**config.mk**
```make
export PLATFORM = ihp-sg13g2
export DESIGN_NAME = adc_chan_condition_flat
export DESIGN_NICKNAME = d
export VERILOG_FILES = /design/src/rtl/adc_chan_condition_if.sv /design/src/rtl/adc_chan_condition.sv /design/src/flat_wrapper.sv
export SDC_FILE = /design/constraint.sdc
export NUM_CORES = 1
export LEC_CHECK = 0
export ABC_AREA = 1
export BUFFER_PORTS_ARGS = -buffer_cell sg13g2_buf_2
export CORE_MARGIN = 20
export CORE_UTILIZATION = 58
export CTS_CLUSTER_SIZE = 7
export DETAILED_ROUTE_END_ITERATION = 10
export GPL_ROUTABILITY_DRIVEN = 0
export PLACE_DENSITY = 0.78
export SETUP_SLACK_MARGIN = 0.05
export SYNTH_ARGS = -nofsm -noshare
export SYNTH_HDL_FRONTEND = slang
export SYNTH_SLANG_ARGS = --single-unit
```
**constraint.sdc**
```tcl
create_clock -name clk357 -period 2.45 [get_ports clk357]
set_clock_uncertainty 0.1 [all_clocks]
set_input_delay 0.735 -clock clk357 [delete_from_list [all_inputs] [get_ports clk357]]
set_output_delay 0.735 -clock clk357 [all_outputs]
set_load 0.01 [all_outputs]
```
**src/rtl/adc_chan_condition_if.sv**
```systemverilog
// Sample/control bundle between an ADC conditioning channel and its consumer.
// master drives raw samples and triggers; slave is the conditioning stage.
interface adc_chan_condition_if #(
    parameter int unsigned WIN_W = 10
);
    logic [12:0]      data_in;
    logic             trig;
    logic [WIN_W-1:0] window_len;
    logic [12:0]      data_out;
    logic             data_valid;
    logic [12:0]      baseline;
    logic             baseline_valid;
    logic             busy;
    logic             trig_overrun;

    modport master (
        output data_in, trig, window_len,
        input  data_out, data_valid, baseline, baseline_valid, busy, trig_overrun
    );

    modport slave (
        input  data_in, trig, window_len,
        output data_out, data_valid, baseline, baseline_valid, busy, trig_overrun
    );
endinterface

```
**src/rtl/adc_chan_condition.sv**
```systemverilog
// Per-channel ADC conditioning: bit-inversion restore, per-trigger pedestal measurement,
// then baseline-subtracted saturated samples over a programmable window.
module adc_chan_condition #(
    parameter logic [12:0] BITFLIP       = 13'h0000,
    parameter int unsigned BASELINE_LOG2 = 4,
    parameter int unsigned WIN_W         = 10
) (
    input logic                 clk357,
    input logic                 rst,
    adc_chan_condition_if.slave bus
);
    localparam int unsigned AW = 13 + BASELINE_LOG2;

    typedef enum logic [1:0] {StIdle, StBaseline, StActive} state_e;

    state_e                   state_q, state_d;
    logic [12:0]              s1_q;
    logic [AW-1:0]            acc_q, acc_d, acc_sum;
    logic [BASELINE_LOG2-1:0] cnt_q, cnt_d;
    logic [WIN_W-1:0]         win_cnt_q, win_cnt_d;
    logic [12:0]              data_out_q, data_out_d;
    logic                     data_valid_q, data_valid_d;
    logic [12:0]              baseline_q, baseline_d;
    logic                     baseline_valid_q, baseline_valid_d;
    logic                     overrun_q, overrun_d;
    logic [13:0]              diff;
    logic [12:0]              sat;

    always_ff @(posedge clk357) begin
        s1_q <= bus.data_in ^ BITFLIP;
    end

    // Sign-extended accumulate; the top 13 bits of the sum are the floor-divided mean.
    assign acc_sum = acc_q + {{BASELINE_LOG2{s1_q[12]}}, s1_q};
    assign diff    = {s1_q[12], s1_q} - {baseline_q[12], baseline_q};

    always_comb begin
        unique case (diff[13:12])
            2'b01:   sat = 13'h0fff;
            2'b10:   sat = 13'h1000;
            default: sat = diff[12:0];
        endcase
    end

    always_comb begin
        state_d          = state_q;
        acc_d            = acc_q;
        cnt_d            = cnt_q;
        win_cnt_d        = win_cnt_q;
        data_out_d       = data_out_q;
        data_valid_d     = 1'b0;
        baseline_d       = baseline_q;
        baseline_valid_d = 1'b0;
        // The final ACTIVE cycle still counts as busy, so a trig there is an overrun.
        overrun_d        = overrun_q | (bus.trig && (state_q != StIdle));

        unique case (state_q)
            StIdle: begin
                if (bus.trig) begin
                    state_d   = StBaseline;
                    win_cnt_d = bus.window_len;
                    acc_d     = '0;
                    cnt_d     = '0;
                end
            end
            StBaseline: begin
                acc_d = acc_sum;
                cnt_d = cnt_q + 1'b1;
                if (cnt_q == '1) begin
                    baseline_d       = acc_sum[AW-1:BASELINE_LOG2];
                    baseline_valid_d = 1'b1;
                    state_d          = (win_cnt_q == '0) ? StIdle : StActive;
                end
            end
            StActive: begin
                data_out_d   = sat;
                data_valid_d = 1'b1;
                win_cnt_d    = win_cnt_q - 1'b1;
                if (win_cnt_q == WIN_W'(1)) begin
                    state_d = StIdle;
                end
            end
            default: state_d = StIdle;
        endcase
    end

    always_ff @(posedge clk357) begin
        if (rst) begin
            state_q          <= StIdle;
            acc_q            <= '0;
            cnt_q            <= '0;
            win_cnt_q        <= '0;
            data_out_q       <= '0;
            data_valid_q     <= 1'b0;
            baseline_q       <= '0;
            baseline_valid_q <= 1'b0;
            overrun_q        <= 1'b0;
        end else begin
            state_q          <= state_d;
            acc_q            <= acc_d;
            cnt_q            <= cnt_d;
            win_cnt_q        <= win_cnt_d;
            data_out_q       <= data_out_d;
            data_valid_q     <= data_valid_d;
            baseline_q       <= baseline_d;
            baseline_valid_q <= baseline_valid_d;
            overrun_q        <= overrun_d;
        end
    end

    assign bus.data_out       = data_out_q;
    assign bus.data_valid     = data_valid_q;
    assign bus.baseline       = baseline_q;
    assign bus.baseline_valid = baseline_valid_q;
    assign bus.busy           = (state_q != StIdle);
    assign bus.trig_overrun   = overrun_q;
endmodule

```
**src/flat_wrapper.sv**
```systemverilog
// flat-port wrapper written by rule: the top's interface ports become plain ports
module adc_chan_condition_flat 
#(
    parameter logic [12:0] BITFLIP       = 13'h0000,
    parameter int unsigned BASELINE_LOG2 = 4,
    parameter int unsigned WIN_W         = 10
)
  (clk357, rst, bus_data_in, bus_trig, bus_window_len, bus_data_out, bus_data_valid, bus_baseline, bus_baseline_valid, bus_busy, bus_trig_overrun);
  adc_chan_condition_if #(.WIN_W(WIN_W)) bus_i ();
  input logic clk357;
  input logic rst;
  input wire logic [$bits(bus_i.data_in)-1:0] bus_data_in;
  input wire logic [$bits(bus_i.trig)-1:0] bus_trig;
  input wire logic [$bits(bus_i.window_len)-1:0] bus_window_len;
  output wire logic [$bits(bus_i.data_out)-1:0] bus_data_out;
  output wire logic [$bits(bus_i.data_valid)-1:0] bus_data_valid;
  output wire logic [$bits(bus_i.baseline)-1:0] bus_baseline;
  output wire logic [$bits(bus_i.baseline_valid)-1:0] bus_baseline_valid;
  output wire logic [$bits(bus_i.busy)-1:0] bus_busy;
  output wire logic [$bits(bus_i.trig_overrun)-1:0] bus_trig_overrun;
  assign bus_i.data_in = bus_data_in;
  assign bus_i.trig = bus_trig;
  assign bus_i.window_len = bus_window_len;
  assign bus_data_out = bus_i.data_out;
  assign bus_data_valid = bus_i.data_valid;
  assign bus_baseline = bus_i.baseline;
  assign bus_baseline_valid = bus_i.baseline_valid;
  assign bus_busy = bus_i.busy;
  assign bus_trig_overrun = bus_i.trig_overrun;
  adc_chan_condition #(.BITFLIP(BITFLIP), .BASELINE_LOG2(BASELINE_LOG2), .WIN_W(WIN_W)) u_core (.clk357(clk357), .rst(rst), .bus(bus_i));
endmodule
```
==> results_dict.tcl, run 1 <==
set metrics [dict create \
    power.switching_mw 0.4936 \
    synth_area_um2 7677 \
    power.internal_mw 2.286 \
    endpoint_kind "register" \
    antenna_left 0 \
    metal3RoutedLength_mm 5.821 \
    max_cap_viol_count 0 \
    grt_overflow 0 \
    crit_fanout 8 \
    via_per_inst 5.428 \
    synth.area.mux_share 0 \
    rsz0062_at_grt "no" \
    ff2ff_path_depth 22 \
    synth_warnings 1 \
    finalHoldViolations 0 \
    placed_cells 674 \
    swShare 0.1776 \
    seqPwrFrac 0.621 \
    yosysSeqAreaShare 0.4786 \
    hold_buffers 0 \
    drt_iter0_drc 183 \
    core_um2 12580 \
    area_growth_pct 18.74 \
    synth_area_per_cell_um2 14.27 \
    drv_fanout 1 \
    wl_metal4_um 572 \
    n_fill_cell 625 \
    synth_compound_area_frac 0.1458 \
    track_usage 0.08260 \
    diodes 0 \
    wl_mm 13.80 \
    grt_start_max_net_pins 17 \
    dieArea_um2 24040 \
    p_comb_frac 0.083 \
    num_rows 29 \
    metal2_length_mm 7.375 \
    h-tree-depth 4 \
    cts-root-buf "buf_4" \
    worstPathRequired_ns 2.56 \
    synth_xor_area_frac 0.05105 \
    p_per_area_nw_per_um2 304.9 \
    cts_buffer_depth 2 \
    synth_comb_area_leader "simple AND/OR/NAND/NOR gates" \
    io_buffers 55 \
    grt_pass1_vias 3779 \
    max-slew-margin-rel 0.8270 \
    num_vias 3789 \
    max-vdd-ir-drop_v 0.007197 \
    clkLatencyLatePin_ns 0.34 \
    holdPathStages 2 \
    tritoncts "built" \
    cts.sinks 75 \
    final_cell_mix "122 x nand2_1, 75 x dfrbpq_1, 75 x tiehi" \
    io_pins 56 \
    setup-violations-final 0 \
    pre_cts_ws_ns 0.2364 \
    fin_cells 698 \
    yosysUniqueCellTypes 29 \
    fmax_mhz 471.7 \
    path_class "register to register" \
    final.period_utilization 0.8653 \
    die_x_um 155.0 \
    cts_buffers 17 \
    final_common_cell "nand2_1" \
    placed_area_um2 8666 \
    fin_area_um2 9116 \
    leakagePower_nw 260.0 \
    worstPathArrival_ns 2.23 \
    syn-instance-count 538 \
    tightest_slew_ns 0.4339 \
    firstDrtPassIters 4 \
    cp-start-kind "register" \
    route.detailed.drc 0 \
    pwr-share-clk 0.296 \
    dpl.hpwl_mm 10.84 \
    period_minus_slack_ns 2.120 \
    violations "fanout limit" \
    fp.dieH_um 155.0 \
    p_total_mw 2.780 \
    grt_pass1_wl_mm 22.67 \
    antenna_found_initial 0 \
    clk_pin_slew_ns 0.03 \
    synthSimpleGateAreaFrac 0.2555 \
    run_status "complete, but fails checks" \
    ys.flop_type "dfrbpq_1" \
    worstHoldPathType "register to register" \
    finalSetupTns_ns 0 \
    initial_core_util 0.6104 \
    yosys_register_bits 75 \
    drv_slew 0 \
    nWellTaps 0 \
    final_nets 721 \
    drive_gt1_frac 0.1318 \
    post_drt_wl_per_cell_um 19.77 \
    fin_ws_ns 0.3301 \
]
-- worst max-delay path: stages (launching register included) --
cell and delay, ns:
dfrbpq_1 0.22, xnor2_1 0.12, nand2_1 0.10, nand2_2 0.05, nand2_1 0.06, nand2_2 0.05
nand2_1 0.06, nand2_2 0.05, nand2_1 0.06, nand2_2 0.04, nand2_1 0.07, nand3_1 0.06
nand3_1 0.10, nand3_1 0.09, nand3_1 0.09, nand2_1 0.09, nand2_1 0.06, nand2_1 0.05
nand2_1 0.08, a21oi_2 0.13, buf_8 0.12, nand2_1 0.06, a21oi_1 0.08
-- cells by family after synthesis --
group           count (synthesis)
simple gates                  243
compound gates                120
flops                          75
buf+inv                        72
xor+xnor                       27
other cells                     1
-- stage by stage --
| stage | hold WS [ns] | util |
|---|---|---|
| after floorplan | 0.1645 | - |
| after global routing | 0.2093 | 0.7249 |
| after global placement | 0.1731 | 0.6891 |
| final | 0.1894 | 0.7249 |
| after CTS | 0.1884 | 0.7224 |
| after detailed placement | 0.1789 | 0.6891 |
-- registers in the layout, summed over array words and instances (netlist names) --
name                       cells
u_core.bus.data_out           13
u_core.bus.baseline           13
u_core.bus.trig_overrun        1
u_core.s1_q                   13
u_core.state_q                 2
u_core.cnt_q                   4
u_core.bus.data_valid          1
u_core.acc_q                  17
u_core.bus.baseline_valid      1
u_core.win_cnt_q              10
-- Yosys cell counts (4+ instances only) --
library cell	count	share of area
dfrbpq_1	75	0.48
o21ai_1	41	0.048
or2_1	4	0.0047
nor2_1	38	0.036
buf_1	9	0.0085
a21oi_1	72	0.085
nand4_1	4	0.0057
xnor2_1	20	0.038
nand2_2	13	0.018
xor2_1	7	0.013
nand2_1	122	0.12
nand3_1	28	0.033
nand2b_1	17	0.020
buf_8	5	0.015
a21o_1	4	0.0066
and2_1	4	0.0047
inv_1	54	0.038
-- layer usage --
layer,up-vias,part of all wire,GRT usage
Metal1,2033,-,-
Metal2,1659,0.53,0.2133
Metal3,93,0.42,0.1266
Metal4,4,0.041,0.001156
Metal5,-,0.0024,0
-- path summary, 6_finish.rpt --
kind	startpoint	end	slack [ns]
max	u_core.s1_q[1]	u_core.bus.data_out[7]	0.33
min	u_core.bus.trig_overrun	u_core.bus.trig_overrun	0.19
max reg2reg	u_core.s1_q[1]	u_core.bus.data_out[7]	0.33
min reg2reg	u_core.bus.trig_overrun	u_core.bus.trig_overrun	0.19
-- layout make-up --
class / instances / area [um2] / share of cell area
sequential: 75 / 3674 / 0.4031
multi-input combinational: 390 / 3473 / 0.3810
timing repair buffer: 81 / 704.0 / 0.07723
tie: 75 / 544.3 / 0.05971
clock buffer: 17 / 391.9 / 0.04299
inverter: 55 / 301.2 / 0.03304
clock inverter: 5 / 27.22 / 0.002986
-- power groups by stage --
stage | sequential (mW) | combinational, mW | clock (mW)
detailed placement | 1.74 | 0.226 | 0
floorplan | 1.73 | 0.176 | 0
global route | 1.73 | 0.263 | 0.889
global placement | 1.74 | 0.220 | 0
CTS | 1.73 | 0.229 | 0.842
finish | 1.73 | 0.231 | 0.822
-- timing repair --
action / 4_1_cts / 5_1_grt
setup buffers: 0 / 2
gates resized for setup: 0 / 3
setup endpoints to repair: 0 / 8
Power figures use the tool's default switching activity.
==> inputs of run 2 (changes only) <==
ABC_AREA = 0   (was 1)
CORE_UTILIZATION = 60   (was 58)
PLACE_DENSITY = 0.8   (was 0.78)
==> run 2 against run 1 <==
The run still ends with fanout limit unresolved. Final area is 8.9% higher. Setup slack worse by 0.044 ns. Utilization fell by 2.4 points. Register-to-register slack worse by 0.04 ns. Area after synthesis grew 15%.
==> results_dict.tcl, run 2 <==
set metrics [dict create \
    setup-violations-final 0 \
    grt_pass1_wl_mm 26.65 \
    violations "fanout limit" \
    cts_buffers 17 \
    metal2_length_mm 8.980 \
    core_um2 14170 \
    cp-start-kind "register" \
    fp.dieH_um 161.2 \
    drv_slew 0 \
    tightest_slew_ns 0.4414 \
    yosysMostFrequentCell "dfrbpq_1" \
    drive_gt1_frac 0.1306 \
    final_cell_mix "75 x dfrbpq_1, 75 x tiehi, 58 x o21ai_1" \
    final.period_utilization 0.8832 \
    clkLatencyLatePin_ns 0.33 \
    drt_iter0_drc 331 \
    h-tree-depth 4 \
    synth.area.top_cells "dfrbpq_1 42%, o21ai_1 6.0%, xnor2_1 5.8%, a21oi_1 4.5%, nand2_1 4.3%" \
    p_per_area_nw_per_um2 286.8 \
    cts.sinks 75 \
    cts_resized 0 \
    yosys_register_bits 75 \
    antenna_found_initial 0 \
    hold_buffers 0 \
    tritoncts "built" \
    synth_top_area_frac 0.4168 \
    ys.flop_type "dfrbpq_1" \
    yosysUniqueCellTypes 40 \
    worstPathArrival_ns 2.26 \
    final_nets 743 \
    wl_metal4_um 588 \
    clk_pin_slew_ns 0.04 \
    synth_top_area_cell "dfrbpq_1" \
    route.detailed.drc 0 \
    worstPathRequired_ns 2.54 \
    fmax_mhz 462.1 \
    io_buffers 55 \
    firstDrtPassIters 4 \
    leakagePower_nw 315.6 \
    worstHoldPathType "register to register" \
    dieArea_um2 25990 \
    syn-instance-count 584 \
    grt_start_max_net_pins 17 \
    cts-root-buf "buf_4" \
    max_cap_viol_count 0 \
    synth_area_per_cell_um2 15.10 \
    initial_core_util 0.6220 \
    grt_overflow 0 \
    period_minus_slack_ns 2.164 \
    path_class "register to register" \
    antenna_left 0 \
    pre_cts_ws_ns 0.3354 \
    max-vdd-ir-drop_v 0.003870 \
    nWellTaps 0 \
    ys_top_cells_by_count "75 x dfrbpq_1, 58 x o21ai_1, 52 x nand2_1" \
    area_growth_pct 12.62 \
    wl_mm 16.97 \
    finalSetupTns_ns 0 \
    die_x_um 161.2 \
    yosysSeqAreaShare 0.4168 \
    drv_fanout 1 \
    p_total_mw 2.848 \
    endpoint_kind "register" \
    diodes 0 \
    largest-register "u_core.acc_q" \
    synth_warnings 1 \
    grt_pass1_vias 4142 \
    rsz0062_at_grt "no" \
    cts_buffer_depth 2 \
    dpl.hpwl_mm 13.23 \
    num_vias 4350 \
    max-slew-margin-rel 0.8239 \
    num_rows 31 \
    n_fill_cell 701 \
    run_status "complete, but fails checks" \
    postCtsSetupBuffers 0 \
    post_drt_wl_per_cell_um 23.57 \
    synth_area_um2 8816 \
    io_pins 56 \
    track_usage 0.08808 \
    largest_reg_flops 17 \
    via_per_inst 6.042 \
    metal3RoutedLength_mm 7.398 \
    finalHoldViolations 0 \
    crit_fanout 8 \
    fin_ws_ns 0.2860 \
]
-- run 2: cells by family (layout without fill, tap and decap cells) --
kind of cell | Yosys count | in the layout | share of synthesized area
other | 1 | 75 | 0.0008233
xor gates and xnor gates | 47 | 47 | 0.07739
and+or+nand+nor | 224 | 224 | 0.2254
muxes | 7 | 7 | 0.01461
DFF | 75 | 75 | 0.4168
buffers and inverters | 75 | 137 | 0.08294
AOI/OAI and AO/OA | 155 | 155 | 0.1821
-- run 2: worst paths after layout --
kind	to	slack (ns)	from	cells past startpoint
max	u_core.acc_q[16]	0.29	u_core.s1_q[2]	11
max reg2reg	u_core.acc_q[16]	0.29	u_core.s1_q[2]	11
min reg2reg	u_core.bus.trig_overrun	0.18	u_core.bus.trig_overrun	2
min	u_core.bus.trig_overrun	0.18	u_core.bus.trig_overrun	2
-- run 2: area by class of cell --
class                      count  area (um2)  share of cell area
tie                           75       544.3             0.05482
sequential                    75        3674              0.3701
clock inverter                 5       27.22            0.002741
timing repair buffer          85       720.3             0.07255
multi-input combinational    433        4404              0.4435
inverter                      30       166.9             0.01681
clock buffer                  17       391.9             0.03947
-- run 2: power by group --
group	switching [mW]	internal, mW
registers	0.0375	1.70
clock network	0.337	0.498
logic	0.162	0.112
total	0.537	2.31
-- run 2: per-stage QoR --
stage,hold slack (ns),instances,cell area [um2],util
5_1_grt,0.2068,720,9928,0.7005
3_3_place_gp,0.1734,698,9509,0.6709
2_1_floorplan,0.1825,658,9353,-
4_1_cts,0.1882,720,9928,0.7005
6_report,0.1832,720,9928,0.7005
3_5_place_dp,0.1784,698,9509,0.6709
-- run 2: metal layers --
| layer | share of wire | track usage |
|---|---|---|
| Metal2 | 0.53 | 0.2284 |
| Metal5 | 0 | 0 |
| Metal3 | 0.44 | 0.1345 |
| Metal4 | 0.035 | 0.0007013 |
-- run 2: critical path, cell delays in order (launching register included) --
cell	delay, ns
dfrbpq_1	0.23
buf_1	0.16
o21ai_1	0.11
nor4_1	0.19
nor4_2	0.12
nand3b_1	0.06
nand3_1	0.30
o21ai_1	0.20
nor2_2	0.13
mux2_1	0.17
nand2b_1	0.10
a221oi_1	0.15
==> inputs of run 3 (changes only) <==
CORE_UTILIZATION = 54   (was 60)
PLACE_DENSITY = 0.75   (was 0.8)
clock period = 1.8 ns   (was 2.45 ns; I/O delays follow)
==> run 3 against run 2 <==
Via count rose by 6.1%. Combinational power grew 55%. Clock power grew 45%. Utilization fell by 3.4 points. First-iteration DRC count shrank 11%. Fmax is 8.3% higher. Sequential power increased by 36%. Largest cell class unchanged. The flow finishes with violations (fanout limit, setup timing). Final cell count grew 10%. Final area is 6.5% higher. Power is 41% higher.
==> results_dict.tcl, run 3 (synthesized netlist as in run 2, its figures left out) <==
set metrics [dict create \
    io_buffers 55 \
    largest_reg_flops 17 \
    antenna_found_initial 0 \
    hold_buffers 0 \
    r2r_start "u_core.acc_q[4]" \
    slowest_delay_ns 0.21 \
    via_per_inst 5.814 \
    tritoncts "built" \
    worstHoldPathType "register to register" \
    max_cap_viol_count 0 \
    final_common_cell "buf_1" \
    drive_gt1_frac 0.1524 \
    final_nets 808 \
    metal2_length_mm 9.213 \
    cts.sinks 75 \
    drv_slew 0 \
    leakagePower_nw 388.3 \
    path_class "register to register" \
    fp.dieH_um 167.8 \
    reg2reg_to "u_core.acc_q[13]" \
    antenna_left 0 \
    firstDrtPassIters 4 \
    period_minus_slack_ns 1.998 \
    cp_num_buf_inv 2 \
    diodes 0 \
    tightest_slew_ns 0.2911 \
    cp-start-kind "register" \
    violations "fanout limit, setup timing" \
    grt_start_max_net_pins 17 \
    hold_end "u_core.bus.trig_overrun" \
    post_drt_wl_per_cell_um 22.21 \
    grt_overflow 0 \
    fin_ws_ns -0.1979 \
    metal3RoutedLength_mm 7.507 \
    pre_cts_ws_ns -0.1463 \
    fmax_mhz 500.5 \
    largest-register "u_core.acc_q" \
    grt_pass1_vias 4477 \
    worstHoldStart "u_core.bus.trig_overrun" \
    finalHoldViolations 0 \
    max-vdd-ir-drop_v 0.006268 \
    io_pins 56 \
    holdPathStages 2 \
    cts-root-buf "buf_4" \
    path_common_cell "o21ai_1" \
    clk_pin_slew_ns 0.04 \
    setup-violations-final 28 \
    core_um2 15870 \
    initial_core_util 0.5556 \
    num_vias 4616 \
    die_x_um 167.8 \
    h-tree-depth 4 \
    crit_fanout 5 \
    max-slew-margin-rel 0.8839 \
    nWellTaps 0 \
    wl_metal4_um 901 \
    clkLatencyLatePin_ns 0.33 \
    crit_family "simple AND/OR/NAND/NOR gates" \
    endpoint_kind "register" \
    drt_iter0_drc 294 \
    rrSetupSlack_ns -0.20 \
    run_status "complete, but fails checks" \
    cts_buffer_depth 2 \
    dpl.hpwl_mm 13.26 \
    p_per_area_nw_per_um2 378.6 \
    final_cell_mix "92 x buf_1, 75 x tiehi, 68 x dfrbpq_1" \
    cpMaxStageDelayCell "nor4_2" \
    final.period_utilization 1.110 \
    wl_mm 17.64 \
    worstPathRequired_ns 1.91 \
    num_rows 33 \
    worstPathArrival_ns 2.11 \
    drv_fanout 1 \
    ff2ff_path_depth 12 \
    track_usage 0.08470 \
    rsz0062_at_grt "yes" \
    grt_pass1_wl_mm 27.90 \
    critical_path.cell_chain "o21ai_1 > buf_2 > nor4_2 > nor4_2 > nand3_1 > nand4_1 > o21ai_1 > nor2_2 > buf_1 > mux2_1 > o21ai_1 > and3_1" \
    route.detailed.drc 0 \
    area_growth_pct 19.88 \
    dieArea_um2 28150 \
    p_total_mw 4.001 \
    cts_buffers 17 \
]
## run 3: cell types whose count changed in the layout (fill, tap and decap cells not counted), moves of 2 or more
| cell | delta |
|---|---|
| buf_1 | +64 |
| nor2_2 | +2 |
| a21oi_2 | +4 |
| dfrbpq_2 | +7 |
| dfrbpq_1 | -7 |
| nor2_1 | -2 |
| buf_2 | +8 |
| a21oi_1 | -4 |
## run 3: worst max path at each step
stage	startpoint	to	cells after the start	slack, ns
finish	u_core.acc_q[4]	u_core.acc_q[13]	12	-0.20
global route	u_core.acc_q[4]	u_core.acc_q[14]	12	-0.29
CTS	u_core.s1_q[4]	u_core.bus.baseline[8]	13	-0.09
detailed placement	u_core.s1_q[0]	u_core.acc_q[12]	10	-0.15
global placement	u_core.s1_q[0]	u_core.acc_q[12]	10	-0.06
floorplan	u_core.s1_q[4]	u_core.acc_q[16]	12	0.03
## run 3: final cells by class
type / count / area (um2)
Sequential cell: 75 / 3687
Multi-Input combinational cell: 433 / 4456
Fill cell: 802 / 5298
Timing Repair Buffer: 150 / 1230
Inverter: 30 / 166.9
Clock inverter: 5 / 27.22
Clock buffer: 26 / 457.2
Tie cell: 75 / 544.3
## run 3: what timing repair did
item                                    4_1_cts  5_1_grt
gates cloned                                  0        0
setup buffers                                15       13
gates resized for setup                       7       13
endpoints found under the setup margin       29       34
pin swaps                                    27       30
## run 3: power breakdown
group	switching (mW)	internal [mW]
clock network	0.479	0.734
registers	0.0452	2.32
logic	0.242	0.183
## run 3: stage by stage
stage	hold WS (ns)	utilization	TNS, ns	instances	cell area [um2]
floorplan	0.1825	-	0	658	9364
global placement	0.1741	0.6178	-0.1821	736	9803
detailed placement	0.1786	0.6178	-1.652	736	9803
CTS	0.1742	0.6571	-0.8716	782	10430
global route	0.1566	0.6661	-6.604	794	10570
finish	0.1825	0.6661	-2.630	794	10570
## run 3: per-layer routing
layer	vias to the layer above	GRT usage	part of all wire
Metal5	-	0	0.00079
Metal1	2387	-	-
Metal4	2	0.004526	0.051
Metal2	2068	0.2176	0.52
Metal3	159	0.1280	0.43
## run 3: worst min-delay path, cell delays in order (launching register included)
cell and delay [ns]:
dfrbpq_1 0.17, a21oi_1 0.05, nor2_1 0.03
